This design was run with a modified .lib file in place of the original IHP SG13G2 PDK's. Gate delays, capacitances and power were changed (see the excerpt below), so these are not the results of the original IHP SG13G2. The PDK's .lef, .gds and wire RC files are unchanged.

--- src/rtl/shift_add_multiplier.sv ---
// Sequential 16x16 shift-and-add multiplier (product mod 2^16) that drives an external
// barrel_shifter16 and accumulates one shifted partial product per set multiplier bit.
module shift_add_multiplier #(
  parameter int W          = 16,
  parameter bit EARLY_EXIT = 1'b1
) (
  input  logic         clk,
  input  logic         rst,
  input  logic         in_valid,
  output logic         in_ready,
  input  logic [W-1:0] a,
  input  logic [W-1:0] b,
  output logic [W-1:0] sh_in,
  output logic [3:0]   sh_s,
  input  logic [W-1:0] sh_out,
  output logic         out_valid,
  input  logic         out_ready,
  output logic [W-1:0] product,
  output logic [1:0]   state_dbg
);

  // Handshakes: a transfer happens on a rising clk edge where valid && ready are both 1.
  // The producer holds data stable while valid=1 and ready=0; ready never depends on valid.

  typedef enum logic [1:0] {
    IDLE = 2'd0,
    SCAN = 2'd1,
    DONE = 2'd2
  } state_t;

  state_t       state;
  logic [W-1:0] a_r;
  logic [W-1:0] b_r;
  logic [W-1:0] acc;
  logic [3:0]   k;

  logic [W-1:0] b_above;
  logic         last_scan;
  logic [W-1:0] acc_next;

  // Bits of b strictly above k; shifted in two steps so k==15 never overflows k+1.
  always_comb begin
    b_above   = (b_r >> k) >> 1;
    last_scan = (k == 4'd15) || (EARLY_EXIT && (b_above == '0));
    acc_next  = b_r[k] ? (acc + sh_out) : acc;
  end

  assign in_ready  = (state == IDLE) && !rst;
  assign sh_in     = a_r;
  assign sh_s      = (state == SCAN) ? k : 4'd0;
  assign product   = acc;
  assign state_dbg = state;

  always_ff @(posedge clk or posedge rst) begin
    if (rst) begin
      state     <= IDLE;
      a_r       <= '0;
      b_r       <= '0;
      acc       <= '0;
      k         <= 4'd0;
      out_valid <= 1'b0;
    end else begin
      case (state)
        IDLE: begin
          if (in_valid) begin
            a_r   <= a;
            b_r   <= b;
            acc   <= '0;
            k     <= 4'd0;
            state <= SCAN;
          end
        end
        SCAN: begin
          // The exiting cycle's partial product is still folded into acc.
          acc <= acc_next;
          if (last_scan) begin
            state     <= DONE;
            out_valid <= 1'b1;
          end else begin
            k <= k + 4'd1;
          end
        end
        DONE: begin
          if (out_ready) begin
            state     <= IDLE;
            out_valid <= 1'b0;
          end
        end
        default: begin
          state     <= IDLE;
          out_valid <= 1'b0;
        end
      endcase
    end
  end

endmodule

--- config.mk ---
export PLATFORM = ihp-sg13g2
export DESIGN_NAME = shift_add_multiplier
export DESIGN_NICKNAME = d
export VERILOG_FILES = /design/src/rtl/shift_add_multiplier.sv
export SDC_FILE = /design/constraint.sdc
export NUM_CORES = 1
export LEC_CHECK = 0
export BUFFER_PORTS_ARGS = -buffer_cell sg13g2_buf_2
export CORE_ASPECT_RATIO = 0.5
export CORE_UTILIZATION = 58
export CTS_CLUSTER_DIAMETER = 40
export CTS_CLUSTER_SIZE = 8
export DETAILED_ROUTE_END_ITERATION = 7
export LIB_FILES = /design/modified/sg13g2_stdcell_typ_1p20V_25C.lib
export PLACE_DENSITY = 0.88
export SLEW_MARGIN = 40
export SYNTH_ARGS = -nofsm -noshare
export SYNTH_HDL_FRONTEND = slang
export SYNTH_SLANG_ARGS = --single-unit
--- constraint.sdc ---
create_clock -name clk -period 2.35 [get_ports clk]
set_input_delay 0.3525 -clock clk [delete_from_list [all_inputs] [get_ports clk]]
set_output_delay 0.3525 -clock clk [all_outputs]
set_load 0.05 [all_outputs]
--- ihp-sg13g2_excerpts/config.mk ---
# Excerpt of ihp-sg13g2/config.mk
# A value set with ?= is a default, which the design's own settings replace.
export DONT_USE_CELLS += \
sg13g2_lgcp_1 \
sg13g2_sighold \
sg13g2_slgcp_1 \
sg13g2_dfrbp_2
export MIN_ROUTING_LAYER    ?= Metal2
export MAX_ROUTING_LAYER    ?= Metal5
--- ihp-sg13g2_excerpts/tech.lef ---
# Excerpt of ihp-sg13g2/lef/sg13g2_tech.lef
LAYER Metal1
  TYPE ROUTING ;
  DIRECTION HORIZONTAL ;
  PITCH 0.42 ;
  WIDTH 0.16 ;
END Metal1
LAYER Metal2
  TYPE ROUTING ;
  DIRECTION VERTICAL ;
  PITCH 0.48 ;
  WIDTH 0.20 ;
END Metal2
LAYER Metal3
  TYPE ROUTING ;
  DIRECTION HORIZONTAL ;
  PITCH 0.42 ;
  WIDTH 0.20 ;
END Metal3
LAYER Metal4
  TYPE ROUTING ;
  DIRECTION VERTICAL ;
  PITCH 0.48 ;
  WIDTH 0.20 ;
END Metal4
LAYER Metal5
  TYPE ROUTING ;
  DIRECTION HORIZONTAL ;
  PITCH 0.42 ;
  WIDTH 0.20 ;
END Metal5
# Excerpt of ihp-sg13g2/lef/sg13g2_stdcell.lef
SITE CoreSite
  CLASS CORE ;
  SIZE 0.48 BY 3.78 ;
END CoreSite
--- ihp-sg13g2_excerpts/setRC.tcl ---
# Excerpt of ihp-sg13g2/setRC.tcl
# Resistance in kohm and capacitance in pF, per um of wire. Final timing uses extracted values instead.
set_layer_rc -layer Metal2 -resistance 2.53519E-03 -capacitance 1.69121E-04
set_layer_rc -layer Metal3 -resistance 1.54329E-03 -capacitance 1.82832E-04
set_layer_rc -layer Metal4 -resistance 6.31424E-04 -capacitance 1.66454E-04
set_layer_rc -layer Metal5 -resistance 6.84051E-04 -capacitance 8.57431E-05
set_wire_rc -signal -resistance 2.07259E-03 -capacitance 1.73072E-04
set_wire_rc -clock -resistance 2.48603E-03 -capacitance 1.44812E-04
--- ihp-sg13g2_excerpts/modified/cells.lib ---
/* modified .lib: these are not the original PDK's values */
/* Excerpt of the modified library that the flow read. It holds, for a selection of cell families,
   the type with the most total area after synthesis of the first run. Some cells of the worst setup
   path after layout of the first run are included. Some of that path's arcs have their delay table,
   with only the index points near the path's slews and loads. Of an arc's conditions, only those
   that set its delay on the path are kept. The other tables are samples, cut to their first index
   points. Other cells, attributes and tables are omitted. */
/* /design/modified/sg13g2_stdcell_typ_1p20V_25C.lib (modified) */
library (sg13g2_stdcell_typ_1p20V_25C) {
  delay_model : table_lookup;
  capacitive_load_unit (1,pf);
  leakage_power_unit : "1pW";
  time_unit : "1ns";
  voltage_unit : "1V";
  input_threshold_pct_fall : 50;
  input_threshold_pct_rise : 50;
  nom_voltage : 1.2;
  output_threshold_pct_fall : 50;
  output_threshold_pct_rise : 50;
  slew_lower_threshold_pct_fall : 20;
  slew_lower_threshold_pct_rise : 20;
  slew_upper_threshold_pct_fall : 80;
  slew_upper_threshold_pct_rise : 80;
  power_lut_template (POWER_7x7ds1) {
    variable_1 : input_transition_time;
    variable_2 : total_output_net_capacitance;
  }
  lu_table_template (TIMING_DELAY_7x7ds1) {
    variable_1 : input_net_transition;
    variable_2 : total_output_net_capacitance;
  }
  power_lut_template (passive_POWER_7x1ds1) {
    variable_1 : input_transition_time;
  }
  cell (sg13g2_a21o_1) {
    area : 12.7008;
    cell_leakage_power : 299.179;
    pin (X) {
      direction : "output";
      function : "((A1*A2)+B1)";
      max_capacitance : 0.3;
    }
    pin (A1) {
      direction : "input";
      capacitance : 0.00250017;
      rise_capacitance : 0.00249318;
      fall_capacitance : 0.00250717;
    }
    pin (A2) {
      direction : "input";
      capacitance : 0.00258275;
      rise_capacitance : 0.00262328;
      fall_capacitance : 0.00254222;
    }
    pin (B1) {
      direction : "input";
      capacitance : 0.0024211;
      rise_capacitance : 0.00248028;
      fall_capacitance : 0.00236193;
    }
  }
  cell (sg13g2_a221oi_1) {
    area : 14.5152;
    pin (Y) {
      direction : "output";
      function : "!((A1*A2)+(B1*B2)+C1)";
      max_capacitance : 0.3;
      timing () {
        related_pin : "A1";
        timing_sense : negative_unate;
        timing_type : combinational;
        when : "(A2 * B1 * !B2 * !C1)";
        cell_rise (TIMING_DELAY_7x7ds1) {
          index_1 ("0.0186, 0.0966");
          index_2 ("0.001, 0.0234");
          values ( \
            "0.0715493, 0.205925", \
            "0.0905418, 0.226326" \
          );
        }
      }
    }
    pin (A1) {
      direction : "input";
      capacitance : 0.00272923;
      rise_capacitance : 0.00270595;
      fall_capacitance : 0.0027525;
    }
    pin (A2) {
      direction : "input";
      capacitance : 0.00276227;
      rise_capacitance : 0.0028067;
      fall_capacitance : 0.00271785;
    }
    pin (B1) {
      direction : "input";
      capacitance : 0.00269057;
      rise_capacitance : 0.00268291;
      fall_capacitance : 0.00269822;
    }
    pin (B2) {
      direction : "input";
      capacitance : 0.00277894;
      rise_capacitance : 0.00283843;
      fall_capacitance : 0.00271946;
    }
    pin (C1) {
      direction : "input";
      capacitance : 0.00262743;
      rise_capacitance : 0.0026987;
      fall_capacitance : 0.00255616;
    }
  }
  cell (sg13g2_and2_1) {
    area : 9.072;
    cell_leakage_power : 152.747;
    pin (X) {
      direction : "output";
      function : "(A*B)";
      max_capacitance : 0.3;
    }
    pin (A) {
      direction : "input";
      capacitance : 0.00256799;
      rise_capacitance : 0.00256981;
      fall_capacitance : 0.00256615;
    }
    pin (B) {
      direction : "input";
      capacitance : 0.00256148;
      rise_capacitance : 0.00261539;
      fall_capacitance : 0.00250757;
    }
  }
  cell (sg13g2_and3_1) {
    area : 12.7008;
    pin (X) {
      direction : "output";
      function : "(A*B*C)";
      max_capacitance : 0.3;
      timing () {
        related_pin : "B";
        timing_sense : positive_unate;
        timing_type : combinational;
        cell_fall (TIMING_DELAY_7x7ds1) {
          index_1 ("0.0966, 0.174");
          index_2 ("0.001, 0.0234, 0.039");
          values ( \
            "0.0778985, 0.122503, 0.149319", \
            "0.0963399, 0.142241, 0.169101" \
          );
        }
      }
    }
    pin (A) {
      direction : "input";
      capacitance : 0.00256108;
      rise_capacitance : 0.00255389;
      fall_capacitance : 0.00256826;
    }
    pin (B) {
      direction : "input";
      capacitance : 0.00253955;
      rise_capacitance : 0.0025821;
      fall_capacitance : 0.00249701;
    }
    pin (C) {
      direction : "input";
      capacitance : 0.0025477;
      rise_capacitance : 0.00260238;
      fall_capacitance : 0.00249303;
    }
  }
  cell (sg13g2_buf_1) {
    area : 7.2576;
    cell_leakage_power : 108.111;
    pin (X) {
      direction : "output";
      function : "A";
      max_capacitance : 0.3;
    }
    pin (A) {
      direction : "input";
      capacitance : 0.00230866;
      rise_capacitance : 0.00233858;
      fall_capacitance : 0.00227873;
    }
  }
  cell (sg13g2_buf_2) {
    area : 9.072;
    pin (X) {
      direction : "output";
      function : "A";
      max_capacitance : 0.6;
      timing () {
        related_pin : "A";
        timing_sense : positive_unate;
        timing_type : combinational;
        cell_fall (TIMING_DELAY_7x7ds1) {
          index_1 ("0.0186, 0.0966");
          index_2 ("0.001, 0.0468");
          values ( \
            "0.0457858, 0.091926", \
            "0.0729965, 0.120112" \
          );
        }
      }
    }
    pin (A) {
      direction : "input";
      capacitance : 0.00267165;
      rise_capacitance : 0.00271626;
      fall_capacitance : 0.00262703;
    }
  }
  cell (sg13g2_dfrbpq_1) {
    area : 48.9888;
    cell_leakage_power : 648.355;
    pin (Q) {
      direction : "output";
      function : "IQ";
      max_capacitance : 0.3;
      timing () {
        related_pin : "CLK";
        timing_sense : non_unate;
        timing_type : rising_edge;
        cell_rise (TIMING_DELAY_7x7ds1) {
          index_1 ("0.0186, 0.0966");
          index_2 ("0.001, 0.0234, 0.039");
          values ( \
            "0.157875, 0.223772, 0.267521", \
            "0.195822, 0.262299, 0.306165" \
          );
        }
      }
    }
    pin (CLK) {
      direction : "input";
      capacitance : 0.00202187;
      rise_capacitance : 0.00216763;
      fall_capacitance : 0.00185181;
      internal_power () {
        rise_power (passive_POWER_7x1ds1) {
          index_1 ("0.0186, 0.0966, 0.174");
          values ( \
            "0.00784323, 0.00756895, 0.0075877" \
          );
        }
      }
    }
    pin (D) {
      direction : "input";
      capacitance : 0.00103632;
      rise_capacitance : 0.00102896;
      fall_capacitance : 0.0010437;
    }
    pin (RESET_B) {
      direction : "input";
      capacitance : 0.00371326;
      rise_capacitance : 0.00372051;
      fall_capacitance : 0.00370722;
    }
    ff (IQ,IQN) {
      clear : "RESET_B'";
      clocked_on : "CLK";
      next_state : "D";
    }
  }
  cell (sg13g2_inv_1) {
    area : 5.4432;
    cell_leakage_power : 87.5744;
    pin (Y) {
      direction : "output";
      function : "!(A)";
      max_capacitance : 0.3;
      timing () {
        related_pin : "A";
        timing_sense : negative_unate;
        timing_type : combinational;
        cell_rise (TIMING_DELAY_7x7ds1) {
          index_1 ("0.0186, 0.0966");
          index_2 ("0.001, 0.0234");
          values ( \
            "0.0123388, 0.0509381", \
            "0.0239, 0.0764274" \
          );
        }
      }
    }
    pin (A) {
      direction : "input";
      capacitance : 0.00212191;
      rise_capacitance : 0.00216021;
      fall_capacitance : 0.00208363;
    }
  }
  cell (sg13g2_mux2_1) {
    area : 18.144;
    cell_leakage_power : 399.069;
    pin (X) {
      direction : "output";
      function : "(!S*A0)+(S*A1)";
      max_capacitance : 0.3;
      timing () {
        related_pin : "A0";
        timing_sense : positive_unate;
        timing_type : combinational;
        cell_rise (TIMING_DELAY_7x7ds1) {
          index_1 ("0.0186, 0.0966");
          index_2 ("0.001, 0.0234");
          values ( \
            "0.0793178, 0.150218", \
            "0.114972, 0.186207" \
          );
        }
      }
      internal_power () {
        related_pin : "S";
        rise_power (POWER_7x7ds1) {
          index_1 ("0.0186, 0.0966");
          index_2 ("0.001, 0.0234");
          values ( \
            "0.0087137, 0.00907908", \
            "0.00862601, 0.00897286" \
          );
        }
      }
    }
    pin (A0) {
      direction : "input";
      capacitance : 0.00197419;
      rise_capacitance : 0.00200434;
      fall_capacitance : 0.00194404;
    }
    pin (A1) {
      direction : "input";
      capacitance : 0.00204807;
      rise_capacitance : 0.0020781;
      fall_capacitance : 0.00201805;
    }
    pin (S) {
      direction : "input";
      capacitance : 0.00358572;
      rise_capacitance : 0.00361858;
      fall_capacitance : 0.00355286;
    }
  }
  cell (sg13g2_nand2_1) {
    area : 7.2576;
    cell_leakage_power : 135.68;
    pin (Y) {
      direction : "output";
      function : "!(A*B)";
      max_capacitance : 0.3;
    }
    pin (A) {
      direction : "input";
      capacitance : 0.00236646;
      rise_capacitance : 0.00240066;
      fall_capacitance : 0.00233226;
    }
    pin (B) {
      direction : "input";
      capacitance : 0.00244206;
      rise_capacitance : 0.00253874;
      fall_capacitance : 0.00234536;
    }
  }
  cell (sg13g2_nand3_1) {
    area : 9.072;
    pin (Y) {
      direction : "output";
      function : "!(A*B*C)";
      max_capacitance : 0.3;
      timing () {
        related_pin : "C";
        timing_sense : negative_unate;
        timing_type : combinational;
        cell_fall (TIMING_DELAY_7x7ds1) {
          index_1 ("0.0186, 0.0966");
          index_2 ("0.001, 0.0234");
          values ( \
            "0.0462924, 0.155936", \
            "0.0671432, 0.181248" \
          );
        }
      }
    }
    pin (A) {
      direction : "input";
      capacitance : 0.00236141;
      rise_capacitance : 0.00239091;
      fall_capacitance : 0.00233192;
    }
    pin (B) {
      direction : "input";
      capacitance : 0.00246778;
      rise_capacitance : 0.00255423;
      fall_capacitance : 0.00238134;
    }
    pin (C) {
      direction : "input";
      capacitance : 0.00244292;
      rise_capacitance : 0.00254221;
      fall_capacitance : 0.00234363;
    }
  }
  cell (sg13g2_nor2_1) {
    area : 7.2576;
    cell_leakage_power : 143.458;
    pin (Y) {
      direction : "output";
      function : "!(A+B)";
      max_capacitance : 0.3;
    }
    pin (A) {
      direction : "input";
      capacitance : 0.00310149;
      rise_capacitance : 0.00307242;
      fall_capacitance : 0.00313056;
    }
    pin (B) {
      direction : "input";
      capacitance : 0.00297744;
      rise_capacitance : 0.00305263;
      fall_capacitance : 0.00290225;
    }
  }
  cell (sg13g2_nor3_1) {
    area : 9.072;
    pin (Y) {
      direction : "output";
      function : "!(A+B+C)";
      max_capacitance : 0.3;
      timing () {
        related_pin : "C";
        timing_sense : negative_unate;
        timing_type : combinational;
        cell_rise (TIMING_DELAY_7x7ds1) {
          index_1 ("0.0186, 0.0966, 0.174, 0.3294");
          index_2 ("0.001, 0.0234");
          values ( \
            "0.0401281, 0.186809", \
            "0.0583474, 0.208284", \
            "0.0703703, 0.230422", \
            "0.0871839, 0.274087" \
          );
        }
      }
    }
    pin (A) {
      direction : "input";
      capacitance : 0.0030712;
      rise_capacitance : 0.00302953;
      fall_capacitance : 0.00311286;
    }
    pin (B) {
      direction : "input";
      capacitance : 0.00308271;
      rise_capacitance : 0.0030729;
      fall_capacitance : 0.00309252;
    }
    pin (C) {
      direction : "input";
      capacitance : 0.00295674;
      rise_capacitance : 0.0030357;
      fall_capacitance : 0.00287777;
    }
  }
  cell (sg13g2_o21ai_1) {
    area : 9.072;
    cell_leakage_power : 216.554;
    pin (Y) {
      direction : "output";
      function : "!((A1+A2)*B1)";
      max_capacitance : 0.3;
      timing () {
        related_pin : "B1";
        timing_sense : negative_unate;
        timing_type : combinational;
        when : "(!A1 * A2)";
        cell_rise (TIMING_DELAY_7x7ds1) {
          index_1 ("0.0186, 0.0966");
          index_2 ("0.001, 0.0234, 0.039");
          values ( \
            "0.0283082, 0.112172, 0.168643", \
            "0.0539914, 0.159036, 0.216735" \
          );
        }
      }
      internal_power () {
        related_pin : "B1";
        rise_power (POWER_7x7ds1) {
          index_1 ("0.0186, 0.0966");
          index_2 ("0.001, 0.0234");
          values ( \
            "0.00153626, 0.00200214", \
            "0.00139714, 0.00178803" \
          );
        }
      }
    }
    pin (A1) {
      direction : "input";
      capacitance : 0.00320297;
      rise_capacitance : 0.00329097;
      fall_capacitance : 0.00311497;
    }
    pin (A2) {
      direction : "input";
      capacitance : 0.00317357;
      rise_capacitance : 0.00335116;
      fall_capacitance : 0.00299598;
    }
    pin (B1) {
      direction : "input";
      capacitance : 0.00304915;
      rise_capacitance : 0.00313464;
      fall_capacitance : 0.00296366;
    }
  }
  cell (sg13g2_or2_1) {
    area : 9.072;
    cell_leakage_power : 119.491;
    pin (X) {
      direction : "output";
      function : "(A+B)";
      max_capacitance : 0.3;
      timing () {
        related_pin : "A";
        timing_sense : positive_unate;
        timing_type : combinational;
        cell_fall (TIMING_DELAY_7x7ds1) {
          index_1 ("0.0186, 0.0966");
          index_2 ("0.001, 0.0234, 0.039");
          values ( \
            "0.0686189, 0.116458, 0.143119", \
            "0.0903451, 0.138793, 0.165477" \
          );
        }
      }
    }
    pin (A) {
      direction : "input";
      capacitance : 0.00187625;
      rise_capacitance : 0.00186907;
      fall_capacitance : 0.00188342;
    }
    pin (B) {
      direction : "input";
      capacitance : 0.00174581;
      rise_capacitance : 0.00178521;
      fall_capacitance : 0.00170641;
    }
  }
  cell (sg13g2_xnor2_1) {
    area : 14.5152;
    cell_leakage_power : 366.162;
    pin (Y) {
      direction : "output";
      function : "!(A^B)";
      max_capacitance : 0.3;
      timing () {
        related_pin : "A";
        timing_sense : non_unate;
        timing_type : combinational;
        cell_rise (TIMING_DELAY_7x7ds1) {
          index_1 ("0.0186, 0.0966");
          index_2 ("0.001, 0.0234");
          values ( \
            "0.0484125, 0.165909", \
            "0.0729246, 0.194539" \
          );
        }
      }
    }
    pin (A) {
      direction : "input";
      capacitance : 0.00477852;
      rise_capacitance : 0.00480673;
      fall_capacitance : 0.00475031;
    }
    pin (B) {
      direction : "input";
      capacitance : 0.00432506;
      rise_capacitance : 0.00434317;
      fall_capacitance : 0.00430696;
    }
  }
}
# results with the modified .lib
# == Use of the excerpt's cells after synthesis of the first run ==
# synth_cells_by_type
lib_cell,count,total_area_um2
dfrbpq_1,55,2694.4
mux2_1,38,689.5
o21ai_1,35,317.5
nand2_1,34,246.8
nor2_1,33,239.5
a21o_1,17,215.9
nor3_1,14,127.0
xnor2_1,7,101.6
and2_1,8,72.6
nand3_1,8,72.6
or2_1,8,72.6
buf_1,7,50.8
inv_1,9,49.0
a221oi_1,3,43.5
buf_2,2,18.1
and3_1,1,12.7
types not in the excerpt (14),56,752.8
total,335,5776.9

# == Slew, load and delay along the final worst setup path of the first run ==
# With extracted wires. A load is pins plus wire; the timer also models wire resistance, so a delay can differ from the table's value at that load.
# layout_path_start
path_kind,input -> register
port_arrival_ns,0.3525
# layout_arcs
lib_cell,arc,edge_in_out,input_wire_delay_ns,input_transition_ns,fanout,output_load_pF,cell_delay_ns,t_out_ns
buf_2,A->X,fall->fall,0.0000,0.0001,3,0.0133,0.0516,0.4041
or2_1,A->X,fall->fall,0.0001,0.0240,3,0.0114,0.0923,0.4966
nand3_1,B->Y,fall->rise,0.0001,0.0383,1,0.0040,0.0368,0.5335
nand3_1,C->Y,rise->fall,0.0000,0.0368,4,0.0170,0.1300,0.6635
nor3_1,C->Y,fall->rise,0.0002,0.1280,1,0.0082,0.1128,0.7764
o21ai_1,A1->Y,rise->fall,0.0001,0.1080,2,0.0102,0.1282,0.9048
a221oi_1,A1->Y,fall->rise,0.0001,0.0895,3,0.0120,0.1551,1.0600
o21ai_1,A1->Y,rise->fall,0.0001,0.1399,3,0.0124,0.1499,1.2100
and3_1,B->X,fall->fall,0.0001,0.1069,2,0.0137,0.1056,1.3158
nor4_2,C->Y,fall->rise,0.0001,0.0407,1,0.0103,0.1124,1.4283
o21ai_1,A2->Y,rise->fall,0.0002,0.1056,1,0.0064,0.0974,1.5259
o21ai_1,B1->Y,fall->rise,0.0001,0.0682,1,0.0018,0.0481,1.5740
# layout_capture
arrival_time_ns,1.5741
required_time_ns,2.3439
setup_slack_ns,0.7698

# results with the modified .lib
==> metrics.md, run 1 <==
| Metric | Value |
|---|---|
| Post-CTS Repair Setup Buffers | `0` |
| Result of the run | `finished, final reports clean` |
| Post-layout net count | `499` |
| Number of inserted diodes | `0` |
| Distinct cell type count after synthesis | `30` |
| Endpoint of the worst-slack reg-to-reg timing path | `product[11]$_DFFE_PP0P_` |
| Leading register cell type out of synthesis | `dfrbpq_1` |
| Antenna violations before repair | `0` |
| Count of input and output buffers | `91` |
| Relative contribution of combinational cells to total power | `51.9%` |
| Number of synthesis warnings | `1` |
| Total of max-cap violations | `0` |
| Initial Utilization | `60.4%` |
| Number of well-tap cells placed | `0` |
| Dominant cell type by area after synthesis | `dfrbpq_1` |
| Max Fanout on Critical Path | `4` |
| DIE WIDTH | `176 µm` |
| Post-route minimum period | `1.58 ns` |
| Area occupied by multi-input gates | `2900 µm²` |
| Path class of the lowest-slack min-delay path | `reg2reg` |
| Worst slew margin relative to its limit | `87.9%` |
| Required arrival time at the worst endpoint | `2.34 ns` |
| Type of the worst setup path | `in2reg` |
| TritonCTS buffer count | `9` |
| Area inside the core boundary | `9570 µm²` |
| Internal power | `2.43 mW` |
| Number of nets with antenna violations after routing | `0` |
| Wire length on Metal2 | `6.90 mm` |
| CP most frequent cell | `o21ai_1` |
| Final std cells w/o fill | `446` |
| Number of max-fanout violations in the final report | `0` |
| Final number of setup-violating endpoints | `0` |
| Clock root cell | `buf_8` |
| Overall global routing resource usage | `8.96%` |
| CTS clk-pin slew, worst paths | `0.02 ns` |
| DIE AREA | `18600 µm²` |
| Fraction of layout instances using a drive strength above 1 | `22.9%` |
| Iter 0 DRT Violations | `158` |
| Drt via density | `6.44` |
| Pin count of the biggest net entering global routing | `9` |
| Final HPWL DP | `9.61 mm` |
| Share of power burned in the clock network | `10.0%` |
| Number of pins exceeding their max-slew limit in the final report | `0` |
| RSZ-0062 raised after global routing | `no` |
| Avg Cell Area, Syn | `17.2 µm²` |
| Length of the first detailed-routing pass in iterations | `4` |
| Area growth syn-to-layout | `18.5%` |
| Cell types with the largest area share after synthesis | `dfrbpq_1, mux2_1, o21ai_1, nand2_1, nor2_1` |
| Final Hold Fails | `0` |
| Metal3 layer wire length in the routed design | `4.84 mm` |
| Number of gates given a new drive strength after cts | `0` |
| Ratio of final minimum period to clock period | `67.2%` |
| Wire length of the first global-routing pass | `19.0 mm` |
| Flip-flop and latch count after synthesis | `55` |
| Final TNS setup | `0 ns` |
| Switching power | `1.82 mW` |
| Final hold slack | `0.307 ns` |
| Count of cells along the worst register-to-register path | `10` |
| DR top layer | `Metal4` |
| Sequential standard cell area | `2690 µm²` |
| Largest buffer count on any clock path | `2` |
| Leakage Power | `282 nW` |
| Number of instances on the worst hold path | `1` |
| Actual slew at the worst max-slew pin | `0.303 ns` |
| Slowest Stage Delay on Critical Path | `0.16 ns` |
| WL Metal4 | `436 µm` |
| Power density normalized to cell area | `620 nW/µm²` |
| Sequential element share of the synthesized area | `46.6%` |
| Number of clock sinks | `55` |
| Setup slack on the worst flop-to-flop path | `0.81 ns` |
| H-tree depth | `3` |
| Synth top area share | `46.6%` |
| Terminating pin of the worst hold path | `product[6]$_DFFE_PP0P_` |
| Final weighted congestion in routability-driven placement | `0.561` |
| Relative contribution of sequential cells to total power | `38.1%` |
| Crit path cell chain | `buf_2, or2_1, nand3_1, nand3_1, nor3_1, o21ai_1, a221oi_1, o21ai_1, and3_1, nor4_2, o21ai_1, o21ai_1` |
| Post-synthesis net count | `387` |
| Clock tree from TritonCTS | `done` |
| Number of top-level design ports | `92` |
| Startpoint of the most critical hold path | `product[6]$_DFFE_PP0P_` |
| Total power of the final layout | `4.25 mW` |
| Floorplan row count | `18` |
| Crit start category | `primary input` |
| Synthesized instance count | `335` |
| Quantity of hold-fixing buffers added after cts | `0` |
| Switching power as a share of total power | `42.8%` |
| Final routed DRC violation total | `0` |
| Layout fillers | `431` |
| Count of placed standard cells including taps | `436` |
| Critical path data arrival time | `1.57 ns` |
| Reg-to-Reg Start | `k[0]$_DFFE_PP0P_` |
| Mapped Area | `5780 µm²` |
| Number of global-route vias before repair | `2881` |
| Worst voltage drop across the vdd grid | `5.11 mV` |
| Maximum clock skew at final layout | `0.00424 ns` |
| Worst skew pair latency | `0.13 ns` |
| Count of vias placed by the detailed router | `2871` |
| Final Routed Wirelength | `12.2 mm` |
| Post-DR wirelength/cell | `27.3 µm` |
| Die height | `106 µm` |
| Overflow left after global routing | `0` |
| Master of the slowest instance on the critical path | `a221oi_1` |
| Worst setup EP type | `register` |
| Max Clock Freq | `0.633 GHz` |
[cells in the mapped netlist, types with 8 or more instances]
cell type / n
nand3_1: 8
a21oi_1: 13
mux2_1: 38
nor2_1: 33
nor3_1: 14
and2_1: 8
dfrbpq_1: 55
or2_1: 8
inv_1: 9
a21o_1: 17
nand2b_1: 8
nand2_1: 34
o21ai_1: 35
[per-stage QoR]
| step | cell area, µm² | utilization [%] | worst slack, ns |
|---|---|---|---|
| 3_3_place_gp | 6630 | 69.2 | 0.830 |
| 6_report | 6840 | 71.5 | 0.770 |
| 3_5_place_dp | 6630 | 69.2 | 0.690 |
| 2_1_floorplan | 5780 | - | 0.953 |
| 4_1_cts | 6840 | 71.5 | 0.806 |
| 5_1_grt | 6840 | 71.5 | 0.639 |
[cell usage in the layout (no fill, tap or decap), types with 5 or more instances in the layout]
master	count
buf_2	91
dfrbpq_1	55
mux2_1	38
o21ai_1	35
nand2_1	34
nor2_1	33
buf_1	21
a21o_1	17
nor3_1	14
a21oi_1	13
inv_1	10
buf_8	9
and2_1	8
nand2b_1	8
or2_1	8
nand3_1	8
xnor2_1	7
xor2_1	7
a22oi_1	5
nand4_1	5
[power by group through the flow]
| stage | logic, mW | registers (mW) | clock network (mW) |
|---|---|---|---|
| 2_1_floorplan | 1.28 | 1.98 | 0 |
| 3_3_place_gp | 2.09 | 1.59 | 0 |
| 3_5_place_dp | 2.18 | 1.62 | 0 |
| 4_1_cts | 2.20 | 1.62 | 0.436 |
| 5_1_grt | 2.39 | 1.67 | 0.469 |
| 6_report | 2.20 | 1.62 | 0.423 |
[worst max path at each step]
stage	slack, ns	depth (start not counted)	endpoint	start
finish	0.77	12	product[15]$_DFFE_PP0P_	sh_out[6]
global route	0.64	12	product[15]$_DFFE_PP0P_	sh_out[6]
CTS	0.81	10	product[11]$_DFFE_PP0P_	k[0]$_DFFE_PP0P_
detailed placement	0.69	12	product[15]$_DFFE_PP0P_	sh_out[6]
global placement	0.83	12	product[15]$_DFFE_PP0P_	sh_out[6]
floorplan	0.95	11	product[15]$_DFFE_PP0P_	sh_out[6]
[flip-flops by register name, summed over array words and instances, names as in the netlist]
register,flops
sh_in,16
out_valid,1
k,4
b_r,16
state_dbg,2
product,16
[area by class of cell]
class,count,share of cell area [%]
Sequential cell,55,39.4
Multi-Input combinational cell,260,42.4
Inverter,9,0.716
Clock buffer,9,3.10
Clock inverter,1,0.0795
Timing Repair Buffer,112,14.3
[kinds of logic (layout without fill, tap and decap cells)]
kind of cell / count (synthesis) / count (layout) / synth area share [%]
buffers and inverters: 20 / 131 / 3.08
AND/OR/NAND/NOR: 131 / 131 / 19.2
AO/OA/AOI/OAI: 73 / 73 / 13.0
XOR/XNOR: 14 / 14 / 3.52
multiplexers: 42 / 42 / 14.6
flip-flops: 55 / 55 / 46.6
[worst max-delay path: cells and delay by family]
family                 cells  cell delay [ns]
buffers and inverters      1             0.05
AOI/OAI and AO/OA          5             0.59
and+or+nand+nor            6             0.59
[routing by layer]
| metal | vias up | track usage, % |
|---|---|---|
| Metal5 | - | 0 |
| Metal4 | 0 | 0 |
| Metal3 | 80 | 12.5 |
| Metal2 | 1335 | 25.1 |
| Metal1 | 1456 | - |
No activity file was read; power rests on OpenSTA's default activity.
==> inputs of run 2 (changes only) <==
--- a/config.mk
+++ b/config.mk
@@ -7,12 +7,12 @@
 export LEC_CHECK = 0
 export BUFFER_PORTS_ARGS = -buffer_cell sg13g2_buf_2
 export CORE_ASPECT_RATIO = 0.5
-export CORE_UTILIZATION = 58
+export CORE_UTILIZATION = 49
 export CTS_CLUSTER_DIAMETER = 40
 export CTS_CLUSTER_SIZE = 8
 export DETAILED_ROUTE_END_ITERATION = 7
 export LIB_FILES = /design/modified/sg13g2_stdcell_typ_1p20V_25C.lib
-export PLACE_DENSITY = 0.88
+export PLACE_DENSITY = 0.79
 export SLEW_MARGIN = 40
 export SYNTH_ARGS = -nofsm -noshare
 export SYNTH_HDL_FRONTEND = slang
==> constraint.sdc (replaced) <==
create_clock -name clk -period 1.4 [get_ports clk]
set_input_delay 0.21 -clock clk [delete_from_list [all_inputs] [get_ports clk]]
set_output_delay 0.21 -clock clk [all_outputs]
set_load 0.05 [all_outputs]
# results with the modified .lib
==> run 2 against run 1 <==
Effect of this change: critical path depth down 1; register-to-register slack worse by 0.73 ns; die area up 13%; first-iteration DRC count down 26%; sequential share of layout area down 1.1 points; count of clock-buffer cells in the layout unchanged; wire length down 7.7%; clock power up 69%; core utilization down 7.3 points; cell area up 3.2%; clock skew down 0.0017 ns; cell count up 5.2%; critical endpoint is now k[0]$_DFFE_PP0P_.
==> metrics.md, run 2 (synthesis gave the netlist of run 1 again) <==
| Metric | Value |
|---|---|
| Number of nets with antenna violations after routing | `0` |
| Worst voltage drop across the vdd grid | `11.4 mV` |
| Area growth syn-to-layout | `22.2%` |
| Iter 0 DRT Violations | `117` |
| Leakage Power | `368 nW` |
| Setup slack on the worst flop-to-flop path | `0.08 ns` |
| Clock root cell | `buf_8` |
| Actual slew at the worst max-slew pin | `0.213 ns` |
| Count of vias placed by the detailed router | `2686` |
| Critical path data arrival time | `1.33 ns` |
| Worst skew pair latency | `0.13 ns` |
| Post-layout net count | `522` |
| Area inside the core boundary | `11000 µm²` |
| Final Hold Fails | `0` |
| Maximum clock skew at final layout | `0.00254 ns` |
| TritonCTS buffer count | `9` |
| Result of the run | `finished, final reports clean` |
| WL Metal4 | `166 µm` |
| Number of global-route vias before repair | `2809` |
| Most frequent cells in the layout | `buf_2, dfrbpq_1, mux2_1` |
| Type of the worst setup path | `reg2reg` |
| Worst setup EP type | `register` |
| Length of the first detailed-routing pass in iterations | `4` |
| Required arrival time at the worst endpoint | `1.41 ns` |
| Placement-stage worst setup slack | `-0.00382 ns` |
| Max Fanout on Critical Path | `8` |
| DIE WIDTH | `189 µm` |
| Wire length of the first global-routing pass | `17.8 mm` |
| Crit start category | `register` |
| Quantity of hold-fixing buffers added after cts | `0` |
| Post-route minimum period | `1.32 ns` |
| Power density normalized to cell area | `1020 nW/µm²` |
| Path class of the lowest-slack min-delay path | `in2reg` |
| Final Routed Wirelength | `11.2 mm` |
| Clock tree from TritonCTS | `done` |
| CTS clk-pin slew, worst paths | `0.02 ns` |
| Max Clock Freq | `0.755 GHz` |
| Number of pins exceeding their max-slew limit in the final report | `0` |
| Ratio of final minimum period to clock period | `94.6%` |
| Count of placed standard cells including taps | `449` |
| Worst slew margin relative to its limit | `91.5%` |
| Final routed DRC violation total | `0` |
| Overflow left after global routing | `0` |
| Number of max-fanout violations in the final report | `0` |
| H-tree depth | `3` |
| Number of top-level design ports | `92` |
| Final std cells w/o fill | `469` |
| Metal3 layer wire length in the routed design | `4.85 mm` |
| Count of input and output buffers | `91` |
| DIE AREA | `21100 µm²` |
| Wire length on Metal2 | `6.21 mm` |
| Final weighted congestion in routability-driven placement | `0.549` |
| Largest buffer count on any clock path | `2` |
| Die height | `112 µm` |
| Final HPWL DP | `8.91 mm` |
| Post-DR wirelength/cell | `24.0 µm` |
| Number of well-tap cells placed | `0` |
| PnR worst setup slack | `0.0751 ns` |
| Fraction of layout instances using a drive strength above 1 | `25.6%` |
| Initial Utilization | `52.5%` |
| Total of max-cap violations | `0` |
| Overall global routing resource usage | `7.32%` |
| Most frequent standard cell in the layout excluding fill and tap cells | `buf_2` |
| Drt via density | `5.73` |
| Floorplan row count | `19` |
| Antenna violations before repair | `0` |
| Pin count of the biggest net entering global routing | `9` |
| Number of inserted diodes | `0` |
| Final number of setup-violating endpoints | `0` |
| Number of clock sinks | `55` |
| RSZ-0062 raised after global routing | `yes` |
run 2: path summary, 6_finish.rpt:
| check | startpoint | endpoint | depth (start not counted) |
|---|---|---|---|
| min in group asynchronous | rst | b_r[7]$_DFFE_PP0P_ | 2 |
| min | b[12] | b_r[12]$_DFFE_PP0P_ | 3 |
| max | k[0]$_DFFE_PP0P_ | k[0]$_DFFE_PP0P_ | 11 |
| max reg2reg | k[0]$_DFFE_PP0P_ | k[0]$_DFFE_PP0P_ | 11 |
| min reg2reg | out_valid$_DFFE_PP0P_ | out_valid$_DFFE_PP0P_ | 2 |
| max in group asynchronous | rst | b_r[13]$_DFFE_PP0P_ | 4 |
run 2: cell type report:
cell class | count | area (µm²)
multi-input combinational | 260 | 2930
clock inverter | 1 | 5.44
inverter | 9 | 49.0
clock buffer | 9 | 212
fill | 567 | 3940
sequential | 55 | 2700
timing repair buffer | 135 | 1160
run 2: critical path, stage by stage, from the launching register on:
cell and delay [ns]:
dfrbpq_2 0.20, buf_2 0.09, buf_1 0.06, a21oi_1 0.05
o21ai_1 0.06, mux2_1 0.14, nor4_1 0.13, nor3_1 0.04
nor3_1 0.13, nor2_1 0.05, nor2_2 0.07, mux2_1 0.17
run 2: metrics by stage:
step                util (%)  power [mW]  cell area [µm²]  hold WS [ns]  setup TNS [ns]
floorplan                  -        5.47             5780         0.271               0
global placement        61.2        6.32             6730         0.276               0
detailed placement      61.2        6.40             6730         0.284        -0.00382
CTS                     63.1        7.14             6940         0.211               0
global route            64.2        7.76             7060         0.211          -0.151
finish                  64.2        7.22             7060         0.218               0
run 2: power by group:
part | switching, mW | internal, mW | total [mW]
sequential | 0.386 | 2.29 | 2.68
clock | 0.328 | 0.386 | 0.715
combinational | 2.27 | 1.56 | 3.83
total | 2.98 | 4.23 | 7.22
run 2: per-layer routing:
metal	vias up	global-route usage (%)	share of wire, %
Metal4	2	0	1.5
Metal2	1151	18.6	55
Metal1	1498	-	-
Metal3	35	11.6	43
Metal5	-	0	0.062
run 2: repair_timing:
action,4_1_cts,5_1_grt
setup buffers,0,10
gates resized for setup,0,14
setup endpoints to repair,0,15
==> inputs of run 3 (changes only) <==
==> constraint.sdc (replaced) <==
create_clock -name clk -period 1.4 [get_ports clk]
set_input_delay 0.28 -clock clk [delete_from_list [all_inputs] [get_ports clk]]
set_output_delay 0.28 -clock clk [all_outputs]
set_load 0.05 [all_outputs]
# results with the modified .lib
==> run 3 against run 2 <==
Effect of this change: wire length is 3.0% higher; sequential power hardly changed; global-route usage is 0.13 points higher; clock skew is 0.0012 ns lower; total power is 0.21% higher; register-to-register slack worse by 0.05 ns; critical path depth is 3 higher; maximum frequency is 3.3% lower; clock power hardly changed; largest cell class unchanged; highest routed layer is now Metal4.
==> metrics.md, run 3 (synthesis gave the netlist of run 1 again) <==
| Metric | Value |
|---|---|
| Number of instances on the worst hold path | `2` |
| Count of input and output buffers | `91` |
| Actual slew at the worst max-slew pin | `0.170 ns` |
| Type of the worst setup path | `in2reg` |
| Number of max-fanout violations in the final report | `0` |
| CTS clk-pin slew, worst paths | `0.02 ns` |
| Pin count of the biggest net entering global routing | `9` |
| Area growth syn-to-layout | `22.8%` |
| Clock tree from TritonCTS | `done` |
| Instance area at placement | `6800 µm²` |
| Critical path data arrival time | `1.37 ns` |
| Count of cells along the worst register-to-register path | `12` |
| Total of max-cap violations | `0` |
| Initial Utilization | `52.5%` |
| Count of vias placed by the detailed router | `2757` |
| Area inside the core boundary | `11000 µm²` |
| Iter 0 DRT Violations | `194` |
| PnR worst setup slack | `0.0295 ns` |
| Most frequent standard cell in the layout excluding fill and tap cells | `buf_2` |
| Fraction of layout instances using a drive strength above 1 | `24.2%` |
| Max Fanout on Critical Path | `3` |
| Share of power burned in the clock network | `9.8%` |
| Largest buffer count on any clock path | `2` |
| TritonCTS buffer count | `9` |
| Worst voltage drop across the vdd grid | `22.9 mV` |
| H-tree depth | `3` |
| Maximum clock skew at final layout | `0.00132 ns` |
| Number of clock sinks | `55` |
| Final routed DRC violation total | `0` |
| CP most frequent cell | `o21ai_1` |
| Length of the first detailed-routing pass in iterations | `4` |
| Post-layout net count | `528` |
| Leakage Power | `367 nW` |
| Quantity of hold-fixing buffers added after cts | `0` |
| Worst setup EP type | `register` |
| Power density normalized to cell area | `1020 nW/µm²` |
| DIE WIDTH | `189 µm` |
| Final Hold Fails | `0` |
| Max Clock Freq | `0.730 GHz` |
| Number of global-route vias before repair | `2886` |
| Number of pins exceeding their max-slew limit in the final report | `0` |
| Most frequent cells in the layout | `buf_2, dfrbpq_1, buf_1` |
| Switching power | `3.01 mW` |
| Crit start category | `primary input` |
| Startpoint of the most critical hold path | `out_valid$_DFFE_PP0P_` |
| Number of nets with antenna violations after routing | `0` |
| Drt via density | `5.80` |
| Overall global routing resource usage | `7.45%` |
| Switching power as a share of total power | `41.6%` |
| Terminating pin of the worst hold path | `out_valid$_DFFE_PP0P_` |
| Final number of setup-violating endpoints | `0` |
| Post-route minimum period | `1.37 ns` |
| Die height | `112 µm` |
| Overflow left after global routing | `0` |
| Number of well-tap cells placed | `0` |
| Setup slack on the worst flop-to-flop path | `0.03 ns` |
| DIE AREA | `21100 µm²` |
| Final HPWL DP | `9.24 mm` |
| Post-DR wirelength/cell | `24.4 µm` |
| Reg-to-Reg Start | `product[1]$_DFFE_PP0P_` |
| Internal power | `4.22 mW` |
| Crit path cell chain | `buf_2, or2_1, nand3_1, nand3_1, buf_1, o21ai_1, nand4_1, a221oi_1, buf_1, nor2_1, a21o_1, nor4_2, o21ai_1, o21ai_1` |
| Area occupied by multi-input gates | `2920 µm²` |
| Result of the run | `finished, final reports clean` |
| Final hold slack | `0.289 ns` |
| Relative contribution of sequential cells to total power | `37.2%` |
| Antenna violations before repair | `0` |
| Endpoint of the worst-slack reg-to-reg timing path | `product[15]$_DFFE_PP0P_` |
| Ratio of final minimum period to clock period | `97.9%` |
| Path class of the lowest-slack min-delay path | `reg2reg` |
| Required arrival time at the worst endpoint | `1.40 ns` |
| Relative contribution of combinational cells to total power | `53.0%` |
| Slowest Stage Delay on Critical Path | `0.13 ns` |
| Layout Cell Area excl Fill | `7090 µm²` |
| RSZ-0062 raised after global routing | `yes` |
| Sequential standard cell area | `2700 µm²` |
| Worst slew margin relative to its limit | `93.2%` |
| Placement-stage worst setup slack | `-0.119 ns` |
| Floorplan row count | `19` |
| Final Routed Wirelength | `11.6 mm` |
| Wire length of the first global-routing pass | `18.2 mm` |
| Master of the slowest instance on the critical path | `nand4_1` |
| Worst skew pair latency | `0.12 ns` |
| Final weighted congestion in routability-driven placement | `0.551` |
| Number of top-level design ports | `92` |
| Number of inserted diodes | `0` |
| Layout fillers | `568` |
| Clock root cell | `buf_8` |
## run 3: changes by cell type in the layout (fill, tap and decap cells not counted)
cell	previous run	this run
a21oi_1	11	13
a21oi_2	2	0
buf_1	35	44
buf_2	100	96
buf_4	0	1
dfrbpq_1	52	51
dfrbpq_2	3	4
nand2_1	32	33
nand2_2	2	1
nor2_1	32	33
nor2_2	2	1
nor3_1	14	13
nor3_2	0	1
## run 3: worst max-delay path by stage
stage | startpoint | end | slack, ns | cells past startpoint
after floorplan | product[4]$_DFFE_PP0P_ | product[15]$_DFFE_PP0P_ | 0.02 | 11
after global placement | sh_out[6] | product[15]$_DFFE_PP0P_ | -0.03 | 12
after detailed placement | sh_out[6] | product[15]$_DFFE_PP0P_ | -0.12 | 12
after CTS | product[1]$_DFFE_PP0P_ | product[15]$_DFFE_PP0P_ | 0.02 | 11
after global routing | product[6]$_DFFE_PP0P_ | product[15]$_DFFE_PP0P_ | -0.09 | 12
final | sh_out[6] | product[15]$_DFFE_PP0P_ | 0.03 | 14
## run 3: through the flow
| stage | setup TNS (ns) | util [%] | std cells | total power [mW] |
|---|---|---|---|---|
| 6_report | 0 | 64.5 | 475 | 7.23 |
| 5_1_grt | -0.283 | 64.5 | 475 | 7.76 |
| 4_1_cts | 0 | 63.8 | 469 | 7.20 |
| 3_5_place_dp | -0.257 | 61.8 | 459 | 6.46 |
| 3_3_place_gp | -0.0418 | 61.8 | 459 | 6.34 |
| 2_1_floorplan | 0 | - | 335 | 5.47 |
## run 3: layout make-up
type                       instances  share of cell area, %
clock buffer                       9                   2.99
clock inverter                     1                 0.0767
timing repair buffer             141                   17.0
inverter                           9                  0.691
sequential                        55                   38.1
multi-input combinational        260                   41.2
## run 3: per-layer routing
| metal | routed length [µm] | track usage (%) | part of all wire (%) | vias up |
|---|---|---|---|---|
| Metal2 | 6350 | 19.2 | 55 | 1205 |
| Metal1 | - | - | - | 1517 |
| Metal5 | 0 | 0 | 0 | - |
| Metal3 | 5060 | 11.6 | 44 | 35 |
| Metal4 | 172 | 0 | 1.5 | 0 |
## run 3: what timing repair did
item | in CTS | in global routing
setup buffers | 0 | 6
setup endpoints to repair | 0 | 17
gates resized for setup | 0 | 9
## run 3: worst max-delay path, delay by kind of cell
family | cells | cell delay [ns]
buffers and inverters | 3 | 0.21
AOI/OAI and AO/OA | 5 | 0.38
and+or+nand+nor | 6 | 0.49
## run 3: power by group through the flow
stage | logic [mW] | clock network (mW) | registers [mW]
2_1_floorplan | 2.14 | 0 | 3.33
3_3_place_gp | 3.67 | 0 | 2.67
3_5_place_dp | 3.76 | 0 | 2.69
4_1_cts | 3.77 | 0.735 | 2.69
5_1_grt | 4.18 | 0.799 | 2.79
6_report | 3.83 | 0.712 | 2.69
